<file path="config.mk">
export PLATFORM = ihp-sg13g2
export DESIGN_NAME = tt_sweep_ctrl
export DESIGN_NICKNAME = d
export VERILOG_FILES = /design/src/rtl/tt_sweep_ctrl_pkg.sv /design/src/rtl/tt_sweep_ctrl_func3_case.sv /design/src/rtl/tt_sweep_ctrl.sv
export SDC_FILE = /design/constraint.sdc
export NUM_CORES = 1
export LEC_CHECK = 0
export BUFFER_PORTS_ARGS = -buffer_cell sg13g2_buf_2
export CAP_MARGIN = 0
export CORE_MARGIN = 20
export CORE_UTILIZATION = 55
export CTS_BUF_LIST = sg13g2_buf_16
export DETAILED_ROUTE_END_ITERATION = 10
export GPL_TIMING_DRIVEN = 0
export MAX_ROUTING_LAYER = Metal4
export PLACE_DENSITY = 0.8
export SLEW_MARGIN = 10
export SYNTH_ARGS = -nofsm -noshare
export SYNTH_HDL_FRONTEND = slang
export SYNTH_SLANG_ARGS = --single-unit
</file>
<file path="constraint.sdc">
create_clock -name clk -period 3.6 [get_ports clk]
set_input_delay 0.72 -clock clk [delete_from_list [all_inputs] [get_ports clk]]
set_output_delay 0.72 -clock clk [all_outputs]
set_load 0.05 [all_outputs]
</file>
<file path="src/rtl/tt_sweep_ctrl_pkg.sv">
// Shared types and constants for the truth-table sweep controller.
package tt_sweep_ctrl_pkg;

    typedef enum logic [1:0] {
        IDLE   = 2'd0,
        APPLY  = 2'd1,
        SAMPLE = 2'd2,
        DONE   = 2'd3
    } state_t;

    localparam int         NUM_VEC  = 8;
    localparam logic [2:0] LAST_IDX = 3'd7;

    // Golden truth table of F = ~C & (~A | B), bit i for {A,B,C} = i.
    localparam logic [7:0] F_TT = 8'h45;

endpackage

</file>
<file path="src/rtl/tt_sweep_ctrl_func3_case.sv">
// Purely combinational 3-input function unit under test: F = ~C & (~A | B).
module func3_case (
    input  logic A,
    input  logic B,
    input  logic C,
    output logic F
);

    // Case-table form of the function, one row per input combination.
    always_comb begin
        F = 1'b0;
        case ({A, B, C})
            3'd0:    F = 1'b1;
            3'd2:    F = 1'b1;
            3'd6:    F = 1'b1;
            default: F = 1'b0;
        endcase
    end

endmodule

</file>
<file path="src/rtl/tt_sweep_ctrl.sv">
// Sweeps {A,B,C} through 0..7, holds each vector SETTLE cycles, captures F
// into a table and compares it against a latched golden table.
module tt_sweep_ctrl
    import tt_sweep_ctrl_pkg::*;
#(
    parameter int unsigned SETTLE = 1
) (
    input  logic       clk,
    input  logic       rst_n,
    input  logic       start,
    input  logic       abort,
    input  logic [7:0] expected,
    output logic       busy,
    output logic       done,
    output logic       pass,
    output logic [2:0] abc,
    output logic [7:0] table_out,
    output logic [3:0] mismatch_cnt,
    output logic [2:0] first_fail_idx,
    output logic       first_fail_vld
);

    localparam logic [3:0] SETTLE_INIT = 4'(SETTLE);

    state_t     state;
    state_t     state_nxt;
    logic [3:0] settle_cnt;
    logic [7:0] exp_lat;
    logic       f;
    logic       miss;

    func3_case u_func (
        .A (abc[2]),
        .B (abc[1]),
        .C (abc[0]),
        .F (f)
    );

    assign miss = (f != exp_lat[abc]);

    // pass is only meaningful while done is high, so decode it from DONE.
    assign pass = (state == DONE) && (mismatch_cnt == 4'd0);

    // State register.
    always_ff @(posedge clk) begin
        if (!rst_n) state <= IDLE;
        else        state <= state_nxt;
    end

    // Next-state logic; abort wins over start in IDLE and over progress elsewhere.
    always_comb begin
        state_nxt = state;
        case (state)
            IDLE:    if (start && !abort) state_nxt = APPLY;
            APPLY: begin
                if (abort)                  state_nxt = IDLE;
                else if (settle_cnt == 4'd1) state_nxt = SAMPLE;
            end
            SAMPLE: begin
                if (abort)                  state_nxt = IDLE;
                else if (abc == LAST_IDX)   state_nxt = DONE;
                else                        state_nxt = APPLY;
            end
            DONE:    state_nxt = IDLE;
            default: state_nxt = IDLE;
        endcase
    end

    // Sweep datapath: vector index, settle timer, captured table and mismatch tracking.
    always_ff @(posedge clk) begin
        if (!rst_n) begin
            busy           <= 1'b0;
            done           <= 1'b0;
            abc            <= 3'd0;
            table_out      <= 8'h00;
            mismatch_cnt   <= 4'd0;
            first_fail_idx <= 3'd0;
            first_fail_vld <= 1'b0;
            settle_cnt     <= 4'd0;
        end else begin
            busy <= (state_nxt == APPLY) || (state_nxt == SAMPLE);
            done <= (state_nxt == DONE);
            case (state)
                IDLE: begin
                    if (state_nxt == APPLY) begin
                        exp_lat        <= expected;
                        abc            <= 3'd0;
                        table_out      <= 8'h00;
                        mismatch_cnt   <= 4'd0;
                        first_fail_vld <= 1'b0;
                        settle_cnt     <= SETTLE_INIT;
                    end
                end
                APPLY: begin
                    settle_cnt <= settle_cnt - 4'd1;
                end
                SAMPLE: begin
                    // The sample is recorded even when abort arrives in this cycle.
                    table_out[abc] <= f;
                    if (miss) begin
                        mismatch_cnt <= mismatch_cnt + 4'd1;
                        if (!first_fail_vld) begin
                            first_fail_idx <= abc;
                            first_fail_vld <= 1'b1;
                        end
                    end
                    if (state_nxt == APPLY) begin
                        abc        <= abc + 3'd1;
                        settle_cnt <= SETTLE_INIT;
                    end
                end
                default: ;
            endcase
        end
    end

endmodule

</file>
<file path="ihp-sg13g2_excerpts/config.mk">
# Excerpt of ihp-sg13g2/config.mk
# A value set with ?= is a default, which the design's own settings replace.
export DONT_USE_CELLS += \
sg13g2_lgcp_1 \
sg13g2_sighold \
sg13g2_slgcp_1 \
sg13g2_dfrbp_2
export IO_PLACER_V ?= Metal2
export IO_PLACER_H ?= Metal3
export CORE_MARGIN ?= 17.5
export PLACE_DENSITY ?= 0.65
export MIN_ROUTING_LAYER    ?= Metal2
export MAX_ROUTING_LAYER    ?= Metal5
</file>
<file path="ihp-sg13g2_excerpts/tech.lef">
# Excerpt of ihp-sg13g2/lef/sg13g2_tech.lef
LAYER Metal1
  TYPE ROUTING ;
  DIRECTION HORIZONTAL ;
  PITCH 0.42 ;
  WIDTH 0.16 ;
END Metal1
LAYER Metal2
  TYPE ROUTING ;
  DIRECTION VERTICAL ;
  PITCH 0.48 ;
  WIDTH 0.20 ;
END Metal2
LAYER Metal3
  TYPE ROUTING ;
  DIRECTION HORIZONTAL ;
  PITCH 0.42 ;
  WIDTH 0.20 ;
END Metal3
LAYER Metal4
  TYPE ROUTING ;
  DIRECTION VERTICAL ;
  PITCH 0.48 ;
  WIDTH 0.20 ;
END Metal4
LAYER Metal5
  TYPE ROUTING ;
  DIRECTION HORIZONTAL ;
  PITCH 0.42 ;
  WIDTH 0.20 ;
END Metal5
# Excerpt of ihp-sg13g2/lef/sg13g2_stdcell.lef
SITE CoreSite
  CLASS CORE ;
  SIZE 0.48 BY 3.78 ;
END CoreSite
</file>
<file path="ihp-sg13g2_excerpts/setRC.tcl">
# Excerpt of ihp-sg13g2/setRC.tcl
# kohm/um and pF/um, for estimates until the routed wires are extracted.
set_layer_rc -layer Metal2 -resistance 2.53519E-03 -capacitance 1.69121E-04
set_layer_rc -layer Metal3 -resistance 1.54329E-03 -capacitance 1.82832E-04
set_layer_rc -layer Metal4 -resistance 6.31424E-04 -capacitance 1.66454E-04
set_layer_rc -layer Metal5 -resistance 6.84051E-04 -capacitance 8.57431E-05
set_wire_rc -signal -resistance 2.07259E-03 -capacitance 1.73072E-04
set_wire_rc -clock -resistance 2.48603E-03 -capacitance 1.44812E-04
</file>
<file path="ihp-sg13g2_excerpts/cells.lib">
/* Excerpt of the cell library that the flow read, with its values unchanged. It holds, for a
   selection of cell families, the type with the most instances after synthesis. It also covers part
   of the worst setup path after layout. Delay tables are given for some arcs of that path. Where
   several tables fit an arc's edges, the slowest sets its delay; tables that set no delay on this
   path are left out. Everything else is left out. */
/* ihp-sg13g2/lib/sg13g2_stdcell_typ_1p20V_25C.lib */
library (sg13g2_stdcell_typ_1p20V_25C) {
  delay_model : table_lookup;
  capacitive_load_unit (1,pf);
  leakage_power_unit : "1pW";
  time_unit : "1ns";
  voltage_unit : "1V";
  nom_temperature : 25;
  nom_voltage : 1.2;
  operating_conditions (sg13g2_stdcell_typ_1p20V_25C) {
    process : 1;
    temperature : 25;
    voltage : 1.2;
  }
  lu_table_template (TIMING_DELAY_7x7ds1) {
    variable_1 : input_net_transition;
    variable_2 : total_output_net_capacitance;
  }
  cell (sg13g2_buf_1) {
    area : 7.2576;
    cell_leakage_power : 110.317;
    pin (X) {
      direction : "output";
      function : "A";
      max_capacitance : 0.3;
    }
    pin (A) {
      direction : "input";
      capacitance : 0.00226339;
    }
  }
  cell (sg13g2_dfrbpq_1) {
    area : 48.9888;
    cell_leakage_power : 510.516;
    pin (Q) {
      direction : "output";
      function : "IQ";
      max_capacitance : 0.3;
    }
    pin (CLK) {
      direction : "input";
      capacitance : 0.00276968;
    }
    pin (D) {
      direction : "input";
      capacitance : 0.00141962;
    }
    pin (RESET_B) {
      direction : "input";
      capacitance : 0.00508666;
    }
    ff (IQ,IQN) {
      clear : "RESET_B'";
      clocked_on : "CLK";
      next_state : "D";
    }
  }
  cell (sg13g2_mux2_1) {
    area : 18.144;
    pin (X) {
      direction : "output";
      function : "(!S*A0)+(S*A1)";
      max_capacitance : 0.3;
      timing () {
        related_pin : "S";
        timing_sense : negative_unate;
        timing_type : combinational;
        when : "(A0 * !A1)";
        cell_rise (TIMING_DELAY_7x7ds1) {
          index_1 ("0.0186, 0.0966, 0.174, 0.3294, 0.6408, 1.263, 2.5074");
          index_2 ("0.001, 0.0234, 0.039, 0.0648, 0.108, 0.18, 0.3");
          values ( \
            "0.115562, 0.184804, 0.228487, 0.300162, 0.420002, 0.619189, 0.950864", \
            "0.148863, 0.218209, 0.261906, 0.333675, 0.453421, 0.652689, 0.984593", \
            "0.169573, 0.238893, 0.282511, 0.354227, 0.473924, 0.673092, 1.00505", \
            "0.198968, 0.268352, 0.312032, 0.383808, 0.503451, 0.702602, 1.03451", \
            "0.239616, 0.309238, 0.352924, 0.424786, 0.544443, 0.743686, 1.07545", \
            "0.291374, 0.361519, 0.405289, 0.477068, 0.596893, 0.796155, 1.12786", \
            "0.354329, 0.426147, 0.46997, 0.541779, 0.661602, 0.861093, 1.19323" \
          );
        }
      }
    }
    pin (A0) {
      direction : "input";
      capacitance : 0.00278055;
    }
    pin (A1) {
      direction : "input";
      capacitance : 0.00288461;
    }
    pin (S) {
      direction : "input";
      capacitance : 0.00505031;
    }
  }
  cell (sg13g2_nand3_1) {
    area : 9.072;
    cell_leakage_power : 87.1848;
    pin (Y) {
      direction : "output";
      function : "!(A*B*C)";
      max_capacitance : 0.3;
      timing () {
        related_pin : "C";
        timing_sense : negative_unate;
        timing_type : combinational;
        cell_fall (TIMING_DELAY_7x7ds1) {
          index_1 ("0.0186, 0.0966, 0.174, 0.3294, 0.6408, 1.263, 2.5074");
          index_2 ("0.001, 0.0234, 0.039, 0.0648, 0.108, 0.18, 0.3");
          values ( \
            "0.0571511, 0.192513, 0.285443, 0.439264, 0.696317, 1.12471, 1.839", \
            "0.0828929, 0.223763, 0.317191, 0.471129, 0.728545, 1.15743, 1.87152", \
            "0.099889, 0.250183, 0.344842, 0.499122, 0.756678, 1.18554, 1.8998", \
            "0.123249, 0.295429, 0.395541, 0.55316, 0.811579, 1.24064, 1.95658", \
            "0.153729, 0.37037, 0.482429, 0.65214, 0.919915, 1.35218, 2.06685", \
            "0.191117, 0.4857, 0.621321, 0.817591, 1.11162, 1.56554, 2.29138", \
            "0.248953, 0.650458, 0.832689, 1.07665, 1.42319, 1.93123, 2.70611" \
          );
        }
      }
    }
    pin (A) {
      direction : "input";
      capacitance : 0.00287977;
    }
    pin (B) {
      direction : "input";
      capacitance : 0.00300949;
    }
    pin (C) {
      direction : "input";
      capacitance : 0.00297917;
    }
  }
}
</file>
# Cells and area after synthesis, for the excerpt's cell types
synth_cells_by_type:
  columns: ["cell_type", "n", "total_area_um2"]
  rows:
  - ["dfrbpq_1", 30, 1469.7]
  - ["buf_1", 14, 101.6]
  - ["nand3_1", 13, 117.9]
  - ["mux2_1", 12, 217.7]
  - ["other types (23)", 95, 912.5]
  - ["all cells", 164, 2819.5]

# Cell delays on the worst setup path of the routed design
# With extracted wires. A load is pins plus wire; the timer also models wire resistance, so a delay can differ from the table's value at that load.
layout_path_start:
  path_kind: "input to register"
  input_arrival_ns: 0.7200
layout_arcs:
  columns: ["cell_type", "pins", "edges", "wire_delay_in_ns", "in_slew_ns", "load_cap_pF", "arc_delay_ns"]
  rows:
  - ["buf_2", "A->X", "fall->fall", 0.0000, 0.0001, 0.0070, 0.0604]
  - ["nor2_1", "A->Y", "fall->rise", 0.0000, 0.0232, 0.0189, 0.1484]
  - ["nand3_1", "C->Y", "rise->fall", 0.0001, 0.1749, 0.0098, 0.1592]
  - ["inv_1", "A->Y", "fall->rise", 0.0001, 0.1108, 0.0093, 0.0758]
  - ["nand2_1", "B->Y", "rise->fall", 0.0001, 0.0606, 0.0558, 0.2798]
  - ["mux2_1", "S->X", "fall->rise", 0.0012, 0.3253, 0.0059, 0.2135]
layout_capture:
  t_arrival_ns: 1.6587
  t_required_ns: 3.6352
  setup_slack_ns: 1.9766

==> out/metrics.cfg <==
[route]
routed_via_density = 5.314
ant_nets = 0
wl_per_cell_microns = 21.40
drc = 0
wirelength_microns = 5180
first_pass_iters = 4
vias = 1286
drt-initial-drc-count = 109

[critical_path]
reg2reg_slack_ns = 2.17
crit_arrival_ns = 1.66
criticalPathCategory = primary input to flop
cp.required_ns = 3.64
cp-end-kind = flop
worstSetupStartpointType = primary input
cp_max_fo = 8

[clock_tree]
cts_setup_buffers = 0
cts_root_buf = buf_16
cts_buffer_depth = 2
htree_levels = 3
clock-sinks = 30
path_clk_slew_ns = 0.02
numCtsBuffers = 9
cts_tree = done
post_cts_resized = 0
ctsHoldBuffers = 0
clock_latency_ns = 0.16

[global_route]
grt_first_pass_wirelength_microns = 8517
grt_pass1_vias = 1360
gr-usage-all-layers = 0.08896
grt_remaining_overflow = 0
antenna_found_initial = 0
grt_max_degree = 9

[power]
power_mw = 1.028
ir_worst_vdd_v = 0.001415
p_clk_frac = 0.469
p_int_mw = 0.8694
pwr-share-seq = 0.476
p_sw_frac = 0.1544
comb_power_share = 0.054
p_per_area_nw_per_um2 = 272.3
leakage_nw = 95.81
p_switching_mw = 0.1588

[sta]
timing.hold.ws_ns = 0.3125
period_needed_ns = 1.623
final-hold-violation-count = 0
slew_headroom = 0.8363
drv_fanout = 0
fin_tns_setup_ns = 0
slew_viol_final = 0
setup_slack_ns = 1.977
rsz0062_at_grt = false
worst_clock_skew_ns = 0.002909
min_period_over_period = 0.4510
worst_pin_slew_ns = 0.4104
setup_viol = 0
max_freq_ghz = 0.6160

[logic_synthesis]
synth.largest_area_cell = dfrbpq_1
ys_ff_latch = 30
ys_seq_area_frac = 0.5213
synth_warnings = 1
synth_top_cell_area_share = 0.5213
ys_top_cells_by_area = dfrbpq_1 (52%), mux2_1 (7.7%), nand3_1 (4.2%)
syn_avg_cell_area_sq_um = 17.19
syn-cell-area_sq_um = 2820
synth_cell_types = 27
synthCells = 164

[final_layout]
drive_above_1_share = 0.1736
fill_cells = 195
finalInstanceArea_sq_um = 3776
antenna_cells = 0
finish.net_count = 254
syn_to_final_growth_pct = 33.91

[die]
num_io_pins = 34
die-width_microns = 111.6
initial_core_util = 0.5833
die_h_microns = 111.6
core_sq_um = 4834
taps = 0
dieArea_sq_um = 12450
fp-row-count = 18

[place]
preCtsSetupSlack_ns = 1.811
dpl.hpwl_microns = 4073
portBuffers = 28
placed_area_sq_um = 3357
gp_congestion = 0.6066

[status]
status = completed

[min_path]
hold_class = flop to flop

[run]
maxCapViolCount = 0

power groups by stage:
stage,Sequential [mW],Combinational [mW],Clock (mW)
floorplan,0.490,0.0410,0
global placement,0.491,0.0517,0
detailed placement,0.494,0.0547,0
CTS,0.491,0.0551,0.488
global route,0.492,0.0622,0.502
finish,0.490,0.0558,0.483
cells in the final DEF (no fill, tap or decap), drive strengths merged, types with 3 or more instances in the layout:
master  instances
buf            59
dfrbpq         30
tiehi          30
nor2           13
nand3          13
inv            12
mux2           12
nand2          10
nand4           9
a21oi           8
nand2b          5
nor3            5
o21ai           5
and2            5
tielo           5
or2             5
nor4            4
and3            3
a22oi           3
through the flow:
step | std cells | utilization
floorplan | 197 | -
global placement | 225 | 0.6854
detailed placement | 231 | 0.6944
CTS | 242 | 0.7812
global route | 242 | 0.7812
finish | 242 | 0.7812
sequential cells by signal, summed over array words and instances (netlist names):
signal          flops
table_out           3
settle_cnt          4
mismatch_cnt        4
first_fail_vld      1
exp_lat             8
done                1
busy                1
state               2
first_fail_idx      3
abc                 3
path summary, 6_finish.rpt:
check / depth (start not counted) / endpoint / from
hold / removal: 2 / table_out[0] / table_out[0]
setup / recovery: 6 / exp_lat[7] / abort
setup reg to reg: 5 / first_fail_idx[2] / abc[2]
hold reg to reg: 2 / table_out[0] / table_out[0]
per-layer routing:
metal   vias to the layer above  track usage  wire [microns]
Metal5                        -            -               0
Metal4                        0     0.003127             211
Metal3                       38      0.08930            2131
Metal2                      537       0.1744            2838
Metal1                      711            -               -
synth_stat cells (all sizes together):
cell,count
dfrbpq,30
buf,16
nand3,13
nor2,13
mux2,12
inv,10
nand2,10
nand4,9
a21oi,8
and2,5
nand2b,5
nor3,5
o21ai,5
or2,5
nor4,4
a22oi,3
and3,3
mux4,2
nand3b,1
nor2b,1
tiehi,1
tielo,1
xnor2,1
xor2,1
layout make-up:
cell class / count / area, sq um / share of cell area
Sequential cell: 30 / 1470 / 0.3892
Clock buffer: 9 / 408.2 / 0.1081
Buffer: 16 / 134.3 / 0.03556
Inverter: 10 / 54.43 / 0.01442
Timing Repair Buffer: 34 / 297.6 / 0.07881
Multi-Input combinational cell: 106 / 1147 / 0.3037
Tie cell: 35 / 254.0 / 0.06728
Clock inverter: 2 / 10.89 / 0.002883
logic make-up after synthesis:
| kind of cell | count (synthesis) | synth area share |
|---|---|---|
| simple gates | 74 | 0.2387 |
| mux | 14 | 0.1043 |
| flops | 30 | 0.5213 |
| compound gates | 16 | 0.05337 |
| xor+xnor | 2 | 0.01030 |
| other cells | 2 | 0.005148 |
| buf+inv | 26 | 0.06693 |
worst max-delay path, stage by stage:
cell     delay [ns]
buf_2          0.06
nor2_1         0.15
nand3_1        0.16
inv_1          0.08
nand2_1        0.28
mux2_1         0.21
(Power assumes the default switching activity.)
